[config.mk]
export PLATFORM = ihp-sg13g2
export DESIGN_NAME = final_logic_param
export DESIGN_NICKNAME = d
export VERILOG_FILES = /design/src/rtl/final_logic_param.sv
export SDC_FILE = /design/constraint.sdc
export NUM_CORES = 1
export LEC_CHECK = 0
export BUFFER_PORTS_ARGS = -buffer_cell sg13g2_buf_1
export CAP_MARGIN = 20
export CORE_MARGIN = 22
export CORE_UTILIZATION = 35
export CTS_CLUSTER_DIAMETER = 30
export DETAILED_ROUTE_END_ITERATION = 6
export GPL_TIMING_DRIVEN = 0
export PLACE_DENSITY = 0.65
export SLEW_MARGIN = 40
export SYNTH_ARGS = -nofsm -noshare
export SYNTH_HDL_FRONTEND = slang
export SYNTH_SLANG_ARGS = --single-unit
[constraint.sdc]
create_clock -name clk -period 1.7 [get_ports clk]
set_input_delay 0.17 -clock clk [delete_from_list [all_inputs] [get_ports clk]]
set_output_delay 0.17 -clock clk [all_outputs]
set_load 0.02 [all_outputs]
[src/rtl/final_logic_param.sv]
// Final routing stage: drains NUM_VC FIFO heads into NUM_DEST output buffers.
// The grant is strict-priority or round-robin. Underflow and bad-destination pops raise one-cycle pulses.
module final_logic_param #(
   parameter int DATA_W    = 6,
   parameter int NUM_VC    = 2,
   parameter int NUM_DEST  = 2,
   parameter int OUT_DEPTH = 4,
   parameter int ARB_MODE  = 0
) (
   input  logic                       clk,
   input  logic                       reset,
   input  logic [NUM_VC*DATA_W-1:0]   data_in_vc,
   input  logic [NUM_VC-1:0]          empty_vc,
   output logic [NUM_VC-1:0]          pop_vc,
   input  logic [NUM_DEST-1:0]        dest_pop,
   output logic [NUM_DEST*DATA_W-1:0] data_out_dest,
   output logic [NUM_DEST-1:0]        valid_dest,
   output logic [NUM_DEST-1:0]        error_dest,
   output logic [NUM_DEST-1:0]        empty_dest,
   output logic [NUM_DEST-1:0]        full_dest,
   output logic                       route_error
);
   localparam int DEST_W = $clog2(NUM_DEST);
   localparam int VC_W   = $clog2(NUM_VC);
   localparam int PTR_W  = $clog2(OUT_DEPTH);
   localparam int CNT_W  = PTR_W + 1;
   localparam logic [CNT_W-1:0] CNT_FULL = CNT_W'(OUT_DEPTH);

   logic [DATA_W-1:0] mem_q      [NUM_DEST][OUT_DEPTH];
   logic [DATA_W-1:0] mem_d      [NUM_DEST][OUT_DEPTH];
   logic [PTR_W-1:0]  wr_ptr_q   [NUM_DEST];
   logic [PTR_W-1:0]  wr_ptr_d   [NUM_DEST];
   logic [PTR_W-1:0]  rd_ptr_q   [NUM_DEST];
   logic [PTR_W-1:0]  rd_ptr_d   [NUM_DEST];
   logic [CNT_W-1:0]  cnt_q      [NUM_DEST];
   logic [CNT_W-1:0]  cnt_d      [NUM_DEST];
   logic [DATA_W-1:0] data_out_q [NUM_DEST];
   logic [DATA_W-1:0] data_out_d [NUM_DEST];
   logic [NUM_DEST-1:0] valid_q, valid_d, error_q, error_d;
   logic [NUM_DEST-1:0] empty_q, empty_d, full_q, full_d;
   logic [NUM_DEST-1:0] push_v, pop_v;
   logic                route_error_q, route_error_d;
   logic [VC_W-1:0]     rr_ptr_q, rr_ptr_d;

   logic [DATA_W-1:0] vc_word [NUM_VC];
   logic [DEST_W-1:0] vc_dest [NUM_VC];
   logic [NUM_VC-1:0] vc_bad, vc_elig;
   logic              gnt;
   logic [VC_W-1:0]   gnt_idx;

   // A VC with a bad destination is always eligible so it can be flushed.
   always_comb begin
      for (int k = 0; k < NUM_VC; k++) begin
         vc_word[k] = data_in_vc[k*DATA_W +: DATA_W];
         vc_dest[k] = vc_word[k][DATA_W-1 -: DEST_W];
         vc_bad[k]  = 32'(vc_dest[k]) >= 32'(NUM_DEST);
         vc_elig[k] = 1'b0;
         if (!empty_vc[k]) begin
            if (vc_bad[k]) vc_elig[k] = 1'b1;
            else vc_elig[k] = (cnt_q[vc_dest[k]] != CNT_FULL) || dest_pop[vc_dest[k]];
         end
      end
   end

   always_comb begin
      int j;
      j       = 0;
      gnt     = 1'b0;
      gnt_idx = '0;
      if (ARB_MODE == 0) begin
         for (int k = NUM_VC-1; k >= 0; k--) begin
            if (vc_elig[k]) begin
               gnt     = 1'b1;
               gnt_idx = VC_W'(k);
            end
         end
      end else begin
         for (int i = NUM_VC-1; i >= 0; i--) begin
            j = int'(rr_ptr_q) + i;
            if (j >= NUM_VC) j = j - NUM_VC;
            if (vc_elig[j]) begin
               gnt     = 1'b1;
               gnt_idx = VC_W'(j);
            end
         end
      end
      if (reset) gnt = 1'b0;
      pop_vc = '0;
      if (gnt) pop_vc[gnt_idx] = 1'b1;
      rr_ptr_d = rr_ptr_q;
      if (gnt) rr_ptr_d = (gnt_idx == VC_W'(NUM_VC-1)) ? '0 : gnt_idx + VC_W'(1);
      route_error_d = gnt && vc_bad[gnt_idx];
   end

   // Pops act on the count at cycle start, so a same-cycle push never hides an underflow.
   always_comb begin
      mem_d  = mem_q;
      push_v = '0;
      pop_v  = '0;
      for (int d = 0; d < NUM_DEST; d++) begin
         pop_v[d]      = dest_pop[d] && (cnt_q[d] != '0);
         push_v[d]     = gnt && !vc_bad[gnt_idx] && (vc_dest[gnt_idx] == DEST_W'(d));
         wr_ptr_d[d]   = wr_ptr_q[d];
         rd_ptr_d[d]   = rd_ptr_q[d];
         data_out_d[d] = data_out_q[d];
         valid_d[d]    = pop_v[d];
         error_d[d]    = dest_pop[d] && (cnt_q[d] == '0);
         if (push_v[d]) begin
            mem_d[d][wr_ptr_q[d]] = vc_word[gnt_idx];
            wr_ptr_d[d]           = wr_ptr_q[d] + PTR_W'(1);
         end
         if (pop_v[d]) begin
            data_out_d[d] = mem_q[d][rd_ptr_q[d]];
            rd_ptr_d[d]   = rd_ptr_q[d] + PTR_W'(1);
         end
         cnt_d[d]   = cnt_q[d] + CNT_W'(push_v[d]) - CNT_W'(pop_v[d]);
         empty_d[d] = (cnt_d[d] == '0);
         full_d[d]  = (cnt_d[d] == CNT_FULL);
      end
   end

   always_ff @(posedge clk) begin
      if (reset) begin
         for (int d = 0; d < NUM_DEST; d++) begin
            wr_ptr_q[d]   <= '0;
            rd_ptr_q[d]   <= '0;
            cnt_q[d]      <= '0;
            data_out_q[d] <= '0;
         end
         valid_q       <= '0;
         error_q       <= '0;
         empty_q       <= '1;
         full_q        <= '0;
         route_error_q <= 1'b0;
         rr_ptr_q      <= '0;
      end else begin
         wr_ptr_q      <= wr_ptr_d;
         rd_ptr_q      <= rd_ptr_d;
         cnt_q         <= cnt_d;
         data_out_q    <= data_out_d;
         valid_q       <= valid_d;
         error_q       <= error_d;
         empty_q       <= empty_d;
         full_q        <= full_d;
         route_error_q <= route_error_d;
         rr_ptr_q      <= rr_ptr_d;
      end
   end

   // Storage needs no reset: pointers and counts define what is valid.
   always_ff @(posedge clk) begin
      mem_q <= mem_d;
   end

   always_comb begin
      data_out_dest = '0;
      for (int d = 0; d < NUM_DEST; d++) data_out_dest[d*DATA_W +: DATA_W] = data_out_q[d];
   end

   assign valid_dest  = valid_q;
   assign error_dest  = error_q;
   assign empty_dest  = empty_q;
   assign full_dest   = full_q;
   assign route_error = route_error_q;

endmodule

; Yosys cells after proc, flatten, opt, wreduce, memory -nomap -nowiden
; Cells that the tools add are included.
[word_totals]
ff_bits = 83
inputBits = 18
output_inout_bits = 23
wordCells = 112
[classes]
addsub = 8
order_cmp = 13
n_eq_ne = 4
mux = 38
bitwise = 8
n_reduce_logical = 20
[ops]
columns = operator, count
row1 = $mux 6, 9
row2 = $bwmux 24, 2
row3 = $bmux 6 s2, 2
row4 = $demux 6 s2, 2
row5 = $mux 3, 6
row6 = $mux 1, 15
row7 = $ge 3x3->1 const B, 4
row8 = $logic_not 3->1, 4
row9 = $not 2->3, 4
row10 = $logic_and 1x1->1, 11
row11 = $add 2x1->2 const B, 4
row12 = $add 3x1->3, 2
row13 = $eq 3x3->1 const B, 2
row14 = $ge 2x2->1 const B, 3
row15 = $lt 1x2->1 const B, 3
row16 = $lt 3x1->1 const B, 2
row17 = $ne 3x3->1 const B, 2
row18 = $not 1->2, 3
row19 = $reduce_bool 3->1, 2
row20 = $sub 3x1->3, 2
row21 = $logic_or 1x1->1, 2
row22 = $mux 2, 1
row23 = $demux 1 s1, 1
row24 = $ge 1x1->1 const B, 1
row25 = 2 further kinds, 2

; Logic depth before layout (Yosys ltp)
; Gate-level depths: netlist of the first run.
[logic_depth]
depth_word = 18
ltp_mapped = 7

; Least setup slack after synthesis of the first run
; OpenSTA, ideal clock, no wires.
[synth_timing]
path_type = reg-to-reg
startpoint = register cnt_q[4] (netlist bit)
endpoint = register mem_q[12] (netlist bit)
setup_time_ps = 122
arrival_ps = 1156
path_slack_ps = 422
stages_incl_launch_ff = 8
path_buffers = 2
path_cell_list = dfrbpq_1 -> buf_8 -> or2_1 -> o21ai_1 -> buf_4 -> nand3_1 -> nor3_2 -> mux2_1
[synth_via]
elab_chain_len = 13
word_cells_on_any_way = 26
[synth_rtl]
columns = element, line_no
row1 = from (decl), 35  ; logic [CNT_W-1:0] cnt_q [NUM_DEST];
row2 = from (signal assigned), 139  ; cnt_q <= cnt_d;
row3 = $mux 3 (not written as such) (3 in series), 60  ; else vc_elig[k] = (cnt_q[vc_dest[k]] != CNT_FULL) || dest_pop[vc_dest[k]];
row4 = $ne 3x3->1, 60
row5 = $logic_or 1x1->1, 60
row6 = $mux 1, 58  ; if (!empty_vc[k]) begin
row7 = $mux 1 (2 in series), 72  ; if (vc_elig[k]) begin
row8 = $not 1->2 (not written as such), "102, 109"
row9 = $mux 6 (not written as such) or $mux 1 (tied branches) (3 in series), "109, 102"
row10 = $bwmux 24 or $logic_and 1x1->1 (tied branches), "109, 102"
row11 = to (signal assigned), 152  ; mem_q <= mem_d;
row12 = to (decl), 29  ; logic [DATA_W-1:0] mem_q [NUM_DEST][OUT_DEPTH];
; Parallel ways exist; a longest one is shown, timed or not. The select of a mux whose other input is x is not followed.
; A chain may end at the register's enable or synchronous reset.

; Final worst setup path of the first run
[layout_timing]
startpoint = register cnt_q[4] (netlist bit)
endpoint = register mem_q[13] (netlist bit)
; The elaborated chain is that of the path after synthesis.

==> results of run 1 <==
## cell usage after synthesis, types with 4 or more instances
| library cell | instances |
|---|---|
| dfrbpq_1 | 82 |
| mux2_1 | 45 |
| nand2_1 | 35 |
| nor2_1 | 23 |
| a21oi_1 | 22 |
| buf_1 | 14 |
| mux4_1 | 12 |
| o21ai_1 | 11 |
| inv_1 | 10 |
| nand4_1 | 8 |
| a21o_1 | 7 |
| nand3_1 | 7 |
| nor3_1 | 7 |
| nand2b_1 | 6 |
| and2_1 | 5 |
| or2_1 | 5 |
| a221oi_1 | 4 |
| buf_2 | 4 |
| nor2b_1 | 4 |
| nor3_2 | 4 |
| xnor2_1 | 4 |
| xor2_1 | 4 |
## power by group
part	switching [uW]	internal [uW]
clock	628	1430
sequential	105	3020
combinational	247	305
## registers in the layout, indices dropped and copies added (netlist names), 4 cells and up
| signal | count |
|---|---|
| data_out_dest | 12 |
| wr_ptr_q | 4 |
| cnt_q | 6 |
| rd_ptr_q | 4 |
| mem_q | 48 |
## worst max path at each step
stage	start	slack (ns)	to
3_5_place_dp	dest_pop[1]	0.005	mem_q[39]
6_report	cnt_q[4]	0.12	mem_q[13]
5_1_grt	cnt_q[4]	0.007	pop_vc[0]
4_1_cts	cnt_q[4]	0.002	mem_q[36]
2_1_floorplan	cnt_q[4]	0.42	mem_q[12]
3_3_place_gp	dest_pop[1]	0.03	mem_q[45]
## timing repair
| item | in CTS | in global routing |
|---|---|---|
| resized for setup | 2 | 7 |
| setup buffers | 0 | 3 |
| hold buffers | 0 | 0 |
| endpoints found under the setup margin | 3 | 42 |
| pin swaps | 0 | 4 |
## cell type report
cell class | instances | share of cell area [%]
flip-flops and latches | 82 | 45.02
repair buffers | 49 | 4.229
plain buffers | 20 | 1.972
multi-input cells | 224 | 32.09
clock inverters | 14 | 0.8540
clock buffers | 17 | 8.398
inverters | 11 | 0.6913
tie cells | 83 | 6.751
## kinds of logic after synthesis
family	Yosys count
compound gates	47
buf+inv	31
xor+xnor	8
flops	82
other cells	2
mux	57
simple gates	112
## through the flow
stage	area (um^2)	setup slack, ns	power, uW
global placement	7982	0.03321	3675
global route	8923	0.007166	5932
CTS	8869	0.002278	5785
floorplan	7706	0.4217	3547
finish	8923	0.1218	5739
detailed placement	8040	0.004670	3697
## critical path, stage by stage (launching register included)
cell,delay (ns)
dfrbpq_1,0.18
buf_8,0.07
buf_2,0.10
or2_1,0.16
o21ai_1,0.14
buf_4,0.13
nand3_1,0.14
nor3_2,0.30
mux2_1,0.23
## metal layers
layer	vias up	track usage, %	part of all wire, %
Metal2	1212	12.54	55
Metal5	-	0	0
Metal1	1494	-	-
Metal4	0	0	2.4
Metal3	51	7.398	43
==> out/qor.yml, run 1 <==
sta:
  finalHoldViolCount: 0
  min_period_ns: 1.578
  rsz0062_at_grt: "false"
  whs_ns: 0.1336
  worstMarginPinSlew_ns: 0.3893
  fmax_ghz: 0.6337
  setup_tns_ns: 0
  setup_viol: 0
  fin_skew_ns: 0.004049
  drv_fanout: 1
  period_share_pct: 92.83
  slew_viol_final: 0
  timing.slew.headroom_pct: 84.47
layout:
  register_area_mm2: 0.004017
  layout.cells.non_filler: 500
  num-nets-final: 506
  final_cell_mix: "82 x dfrbpq_1, 82 x tiehi, 59 x buf_1, 40 x mux2_1, 35 x nand2_1"
  multi_input_area_mm2: 0.002863
  fill_cells: 1176
  drive_gt1_share_pct: 7.800
  antenna_cells: 0
  fin_util_pct: 44.91
  area_delta_synth_final_pct: 25.36
run_status:
  failed_checks: "max-fanout violations"
  outcome: "finished, violations left"
clocking:
  numCtsBuffers: 17
  cts_tree: "done"
  cts_root_buf: "buf_8"
  clockBufferDepth: 2
  path_clk_slew_ns: 0.03
  h-tree-depth: 4
  clk_latency_ns: 0.29
  clock-sinks: 82
drt:
  wl_metal3_mm: 5.069
  num_vias: 2757
  avgViaCountPerCell: 5.514
  drt_wl_total_mm: 11.84
  drt-metal2-wl_mm: 6.482
  drt_iter0_markers: 105
  wl_per_cell_um: 23.67
  firstDrtPassIters: 4
  metal4_length_um: 285
  drcViolationCount: 0
  ant_nets: 0
global_route:
  grtUsageTotal_pct: 4.832
  grt_max_degree: 17
  grt_overflow_total: 0
  grt_pass1_vias: 2901
  antenna_found_initial: 0
  grt_pass1_wl_mm: 18.73
critical_path:
  reg2reg_from: "cnt_q[4]"
  required_ns: 1.87
  cp-end-kind: "flop"
  crit_type: "reg -> reg"
  r2r_cells: 8
  reg2reg_to: "mem_q[13]"
  r2r_setup_slack_ns: 0.12
  crit_fanout: 8
  startpoint_type: "flop"
  arrival_ns: 1.75
worst_hold_path:
  min_path_type: "in -> reg"
  hold_path_end: "full_dest[0]"
  hp-start: "dest_pop[0]"
  hold_depth: 4
yosys:
  synth_cell_types: 33
  synthXorXnorAreaFrac_pct: 1.631
  synth_comb_area_leader: "multiplexers"
  yosys.area.top_type: "dfrbpq_1"
  synth_area_leaders: "dfrbpq_1 56%, mux2_1 11%, mux4_1 6.4%"
  synthFlopType: "dfrbpq_1"
  synth_area_mm2: 0.007118
  yosys-mux-area-fraction_pct: 17.89
  synthCells: 339
  syn_area_per_cell_um2: 21.00
  synth-compound-area-share_pct: 6.728
  ys_seq_elements: 82
  synth_seq_area_share_pct: 56.44
  synth-simple-area-share_pct: 13.77
  synth_top_cell_area_share_pct: 56.44
  yosys_warnings: 1
placed_design:
  globalplace.congestion: 0.5092
  port-buffer-count: 38
  dp_cells: 466
  dp_hpwl_mm: 8.950
floorplanning:
  initial_core_util_pct: 35.82
  num_io_pins: 41
  fp-row-count: 37
  nWellTaps: 0
  dieHeight_um: 186.6
  core_mm2: 0.01987
  fp.dieW_um: 186.6
  dieArea_mm2: 0.03482
power_and_ir_drop:
  power_leakage_uw: 0.7318
  vdd_ir_drop_max_uv: 6624
  power_density_mw_per_mm2: 643.2
run:
  max_cap_violations: 0
No activity file was read; power rests on OpenSTA's default activity.
==> run 2, diff against run 1 <==
- BUFFER_PORTS_ARGS: -buffer_cell sg13g2_buf_1 -> unset
- DONT_BUFFER_PORTS: unset -> 1
- PLACE_DENSITY: 0.65 -> 0.63
==> run 2 against run 1 <==
The run still ends with max-fanout violations unresolved. Register-to-register slack is essentially flat. Combinational power fell by 7.4%. Clock-buffer cell count did not move. Cell area fell by 2.2%. Maximum frequency grew 0.30%. Non-clock buffer count down 33. Largest power group unchanged.
==> out/qor.yml, run 2 (synthesis gave the netlist of run 1 again) <==
floorplanning:
  fp.dieW_um: 186.6  # unchanged
  nWellTaps: 0  # unchanged
  dieHeight_um: 186.6  # unchanged
  fp-row-count: 37  # unchanged
  dieArea_mm2: 0.03482  # unchanged
  num_io_pins: 41  # unchanged
  core_mm2: 0.01987  # unchanged
  initial_core_util_pct: 35.82  # unchanged
clocking:
  cts_tree: "done"
  numCtsBuffers: 17  # unchanged
  clk_latency_ns: 0.29  # about the same
  h-tree-depth: 4  # unchanged
  cts_root_buf: "buf_8"
  clockBufferDepth: 2  # unchanged
  clock-sinks: 82  # unchanged
  path_clk_slew_ns: 0.03  # about the same
critical_path:
  required_ns: 1.87  # about the same
  slowest_stage: "dfrbpq_1"
  cpPeakStageDelay_ns: 0.18  # -0.12 ns
  cpMostUsedCell: "buf_4"
  arrival_ns: 1.74  # about the same
  r2r_setup_slack_ns: 0.13  # about the same
  cp-end-kind: "flop"
  startpoint_type: "flop"
  path_cells: "buf_8 > buf_4 > or2_1 > o21ai_1 > buf_4 > buf_2 > nand3_1 > buf_4 > nor3_2 > buf_8 > mux2_1"
  crit_fanout: 8  # unchanged
  crit_type: "reg -> reg"
sta:
  whs_ns: 0.03247  # -0.1011 ns
  finalHoldViolCount: 0  # unchanged
  fin_skew_ns: 0.004005  # -0.00004389 ns
  period_share_pct: 92.56  # -0.28 points
  setup_ws_ns: 0.1265  # +0.004693 ns
  rsz0062_at_grt: "false"
  min_period_ns: 1.573  # -0.004693 ns
  worstMarginPinSlew_ns: 0.3846  # -0.004665 ns
  fmax_ghz: 0.6355  # +0.30%
  setup_viol: 0  # unchanged
  drv_fanout: 1  # unchanged
  timing.slew.headroom_pct: 84.66  # +0.19 points
  slew_viol_final: 0  # unchanged
drt:
  avgViaCountPerCell: 5.734  # +4.0%
  drcViolationCount: 0  # unchanged
  wl_per_cell_um: 25.94  # +9.6%
  drt_iter0_markers: 76  # -28%
  drt_wl_total_mm: 12.12  # +2.3%
  firstDrtPassIters: 4  # unchanged
  num_vias: 2678  # -2.9%
  ant_nets: 0  # unchanged
layout:
  drive_gt1_share_pct: 9.208  # +1.4 points
  antenna_cells: 0  # unchanged
  num-nets-final: 473  # -6.5%
  area_delta_synth_final_pct: 22.64
  register_area_mm2: 0.004017  # unchanged
  largest_reg_flops: 48  # unchanged
  multi_input_area_mm2: 0.002870  # +0.25%
  final_cell_mix: "82 x dfrbpq_1, 82 x tiehi, 40 x mux2_1, 35 x nand2_1, 24 x inv_1"
  regMostFlops: "mem_q"
  fill_cells: 1155  # -1.8%
global_route:
  antenna_found_initial: 0  # unchanged
  grtUsageTotal_pct: 4.915  # +0.083 points
  grt_overflow_total: 0  # unchanged
  grt_pass1_wl_mm: 18.87  # +0.77%
  grt_pass1_vias: 2840  # -2.1%
  grt_max_degree: 17  # unchanged
run:
  max_cap_violations: 0  # unchanged
placed_design:
  port-buffer-count: 0  # -100%
  place_ws_ns: -0.1878  # -0.1925 ns
  globalplace.congestion: 0.5140  # +0.94%
  dp_hpwl_mm: 8.944  # about the same
power_and_ir_drop:
  power_leakage_uw: 0.7494  # +2.4%
  power_density_mw_per_mm2: 656.2  # +2.0%
  finalPower_uw: 5728  # -0.20%
  vdd_ir_drop_max_uv: 5736  # -13%
run_status:
  outcome: "finished, violations left"
  failed_checks: "max-fanout violations"
worst_hold_path:
  min_path_type: "in -> reg"
## run 2: cell count changes in the layout (fill, tap and decap cells not counted)
cell and delta:
dlygate4sd3_1 +1, nor2b_2 +1, buf_4 +2, buf_8 +1, nor2b_1 -1, nor2_1 -1
buf_1 -36, nor2_2 +1, buf_2 -1
## run 2: per-layer routing
layer   routed length, um  vias up  GRT usage, %
Metal4                234        0        0.1450
Metal5                  0        -             0
Metal2               6522     1198         12.07
Metal3               5359       41         7.933
Metal1                  -     1439             -
## run 2: final timing paths
kind              cells after the start       endpoint        start
hold / removal                        2  error_dest[1]  dest_pop[1]
hold reg to reg                       1      mem_q[41]    mem_q[41]
setup / recovery                     11      mem_q[12]     cnt_q[4]
setup reg to reg                     11      mem_q[12]     cnt_q[4]
## run 2: worst max-delay path: cells and delay by family (launching register included)
| kind | cells | cell delay (ns) |
|---|---|---|
| AOI/OAI and AO/OA | 1 | 0.13 |
| DFF | 1 | 0.18 |
| buffers and inverters | 6 | 0.63 |
| and+or+nand+nor | 3 | 0.36 |
| muxes | 1 | 0.16 |
## run 2: layout make-up
| class | instances | area share (%) |
|---|---|---|
| plain buffers | 20 | 2.016 |
| clock buffers | 17 | 8.584 |
| clock inverters | 14 | 0.8730 |
| inverters | 11 | 0.7067 |
| multi-input cells | 224 | 32.88 |
| flip-flops and latches | 82 | 46.02 |
| tie cells | 83 | 6.901 |
| repair buffers | 16 | 2.016 |
## run 2: report_power, final
part           switching [uW]  internal (uW)
combinational             218            294
sequential                131           3020
clock                     631           1430
## run 2: repair_timing
item,in CTS,in global routing
gates resized for setup,5,7
setup endpoints to repair,37,44
setup buffers,3,4
hold buffers,0,1
pin swaps,5,4
hold endpoints to repair,0,1
## run 2: through the flow
| step | instance area (um^2) | util [%] | instances | TNS [ns] |
|---|---|---|---|---|
| after global routing | 8729 | 43.93 | 467 | 0 |
| after CTS | 8660 | 43.58 | 462 | 0 |
| final | 8729 | 43.93 | 467 | 0 |
| after floorplan | 7706 | - | 420 | 0 |
| after global placement | 7706 | 38.78 | 420 | 0 |
| after detailed placement | 7764 | 39.07 | 428 | -1.930 |
==> run 3, diff against run 2 <==
- GPL_TIMING_DRIVEN: 0 -> unset
==> run 3 against run 2 <==
Core utilization down 1.1 points. Combinational power shrank 9.2%. Critical endpoint is now mem_q[45]. The flow still finishes with violations (max-fanout violations). Via count fell by 1.7%. Largest cell class unchanged. Highest routed layer unchanged. Register-to-register slack barely moved. Clock skew increased by 0.0011 ns. Non-clock buffer count down 17. Worst setup slack better by 0.0098 ns. First-iteration DRC count is 33% higher.
==> out/qor.yml, run 3 (synthesis gave the netlist of run 1 again) <==
global_route:
  grt_pass1_vias: 2811  # -1.0%
  grt_overflow_total: 0  # unchanged
  grt_max_degree: 28  # +11
  grt_pass1_wl_mm: 18.01  # -4.5%
  antenna_found_initial: 0  # unchanged
  grtUsageTotal_pct: 4.772  # -0.14 points
layout:
  num-nets-final: 456  # -3.6%
  area_delta_synth_final_pct: 19.58
  final_cell_area_mm2: 0.008511  # -2.5%
  drive_gt1_share_pct: 5.111  # -4.1 points
  final_cell_mix: "82 x dfrbpq_1, 82 x tiehi, 45 x mux2_1, 35 x nand2_1, 24 x inv_1"
  antenna_cells: 0  # unchanged
  layout.cells.non_filler: 450  # -3.6%
  regMostFlops: "mem_q"
  largest_reg_flops: 48  # unchanged
  fill_cells: 1173  # +1.6%
worst_hold_path:
  min_path_type: "in -> reg"
  hold_depth: 2  # unchanged
clocking:
  path_clk_slew_ns: 0.03  # about the same
  clock-sinks: 82  # unchanged
  numCtsBuffers: 17  # unchanged
  clk_latency_ns: 0.30  # about the same
  cts_root_buf: "buf_8"
  cts_tree: "done"
  ctsResizeCount: 0  # -5
  clockBufferDepth: 2  # unchanged
  h-tree-depth: 4  # unchanged
critical_path:
  startpoint_type: "flop"
  cpPeakStageDelay_ns: 0.34  # +0.16 ns
  r2r_cells: 5  # -6
  cp-end-kind: "flop"
  slowest_stage: "nor3_2"
  crit_type: "reg -> reg"
  path_depth: 5  # -6
  path_cells: "nor2b_2 > a21o_1 > nand3_1 > nor3_2 > mux2_1"
  cpLargestDelayFamily: "simple AND/OR/NAND/NOR gates"
  critPathBufInv: 0  # -6
  arrival_ns: 1.74  # about the same
  required_ns: 1.87  # about the same
  crit_fanout: 7  # -1
sta:
  setup_viol: 0  # unchanged
  setup_tns_ns: 0  # unchanged
  rsz0062_at_grt: "false"
  period_share_pct: 91.98  # -0.57 points
  min_period_ns: 1.564  # -0.009751 ns
  slew_viol_final: 0  # unchanged
  fin_skew_ns: 0.005075  # +0.001070 ns
  finalHoldViolCount: 0  # unchanged
  drv_fanout: 1  # unchanged
  timing.slew.headroom_pct: 84.20  # -0.46 points
  worstMarginPinSlew_ns: 0.3962  # +0.01156 ns
  fmax_ghz: 0.6395  # +0.62%
floorplanning:
  dieArea_mm2: 0.03482  # unchanged
  num_io_pins: 41  # unchanged
  fp-row-count: 37  # unchanged
  core_mm2: 0.01987  # unchanged
  fp.dieW_um: 186.6  # unchanged
  dieHeight_um: 186.6  # unchanged
  initial_core_util_pct: 35.82  # unchanged
  nWellTaps: 0  # unchanged
power_and_ir_drop:
  power_density_mw_per_mm2: 669.6  # +2.1%
  finalPower_uw: 5700  # -0.49%
  vdd_ir_drop_max_uv: 12120  # +110%
  power_leakage_uw: 0.7568  # +0.98%
drt:
  num_vias: 2632  # -1.7%
  avgViaCountPerCell: 5.849  # +2.0%
  metal4_length_um: 130  # -44%
  drt-metal2-wl_mm: 6.014  # -7.8%
  wl_metal3_mm: 5.516  # +2.9%
  drcViolationCount: 0  # unchanged
  drt_wl_total_mm: 11.66  # -3.7%
  drt_iter0_markers: 101  # +33%
  ant_nets: 0  # unchanged
  wl_per_cell_um: 25.91  # -0.11%
  firstDrtPassIters: 4  # unchanged
run_status:
  outcome: "finished, violations left"
  failed_checks: "max-fanout violations"
placed_design:
  globalplace.congestion: 0.5087  # -1.0%
  dp_hpwl_mm: 8.371  # -6.4%
  dpl_cell_area_mm2: 0.007624  # -1.8%
  port-buffer-count: 0  # unchanged
  dp_cells: 413  # -3.5%
run:
  max_cap_violations: 0  # unchanged
run 3: changes by cell type in the layout (fill, tap and decap cells not counted), sizes merged:
cell,before,now
dlygate4sd3,1,2
buf,52,34
run 3: final timing paths:
| check | startpoint | to | slack, ns |
|---|---|---|---|
| setup / recovery | cnt_q[2] | mem_q[45] | 0.14 |
| hold / removal | dest_pop[1] | error_dest[1] | 0.02 |
| setup reg to reg | cnt_q[2] | mem_q[45] | 0.14 |
| hold reg to reg | mem_q[47] | mem_q[47] | 0.28 |
run 3: per-layer routing:
metal	up-vias	part of all wire, %	GRT usage, %
Metal1	1404	-	-
Metal3	29	47	8.095
Metal4	0	1.1	0
Metal5	-	0	0
Metal2	1199	52	11.35
run 3: metrics by stage:
step	setup slack, ns	utilization (%)	hold WS, ns
floorplan	0.4217	-	0.2541
global placement	0.1884	38.37	0.2404
detailed placement	0.1564	38.37	0.2410
CTS	0.1452	42.69	0.005602
global route	0.02434	42.83	0.003029
finish	0.1363	42.83	0.01883
run 3: final cells by class:
cell class / instances / area, um^2 / area share [%]
Inverter: 11 / 61.69 / 0.7248
Sequential cell: 82 / 4017 / 47.20
Clock buffer: 17 / 749.3 / 8.804
Tie cell: 83 / 602.4 / 7.077
Multi-Input combinational cell: 224 / 2849 / 33.47
Clock inverter: 14 / 76.20 / 0.8953
Timing Repair Buffer: 19 / 156.0 / 1.833
run 3: power breakdown:
| group | switching, uW | total (uW) | internal, uW |
|---|---|---|---|
| Clock | 635 | 2070 | 1430 |
| Sequential | 144 | 3170 | 3020 |
| Combinational | 188 | 465 | 277 |
run 3: repair_timing:
| item | in CTS | in global routing |
|---|---|---|
| hold buffers | 2 | 0 |
| endpoints found under the hold margin | 27 | 0 |
| setup buffers | 0 | 0 |
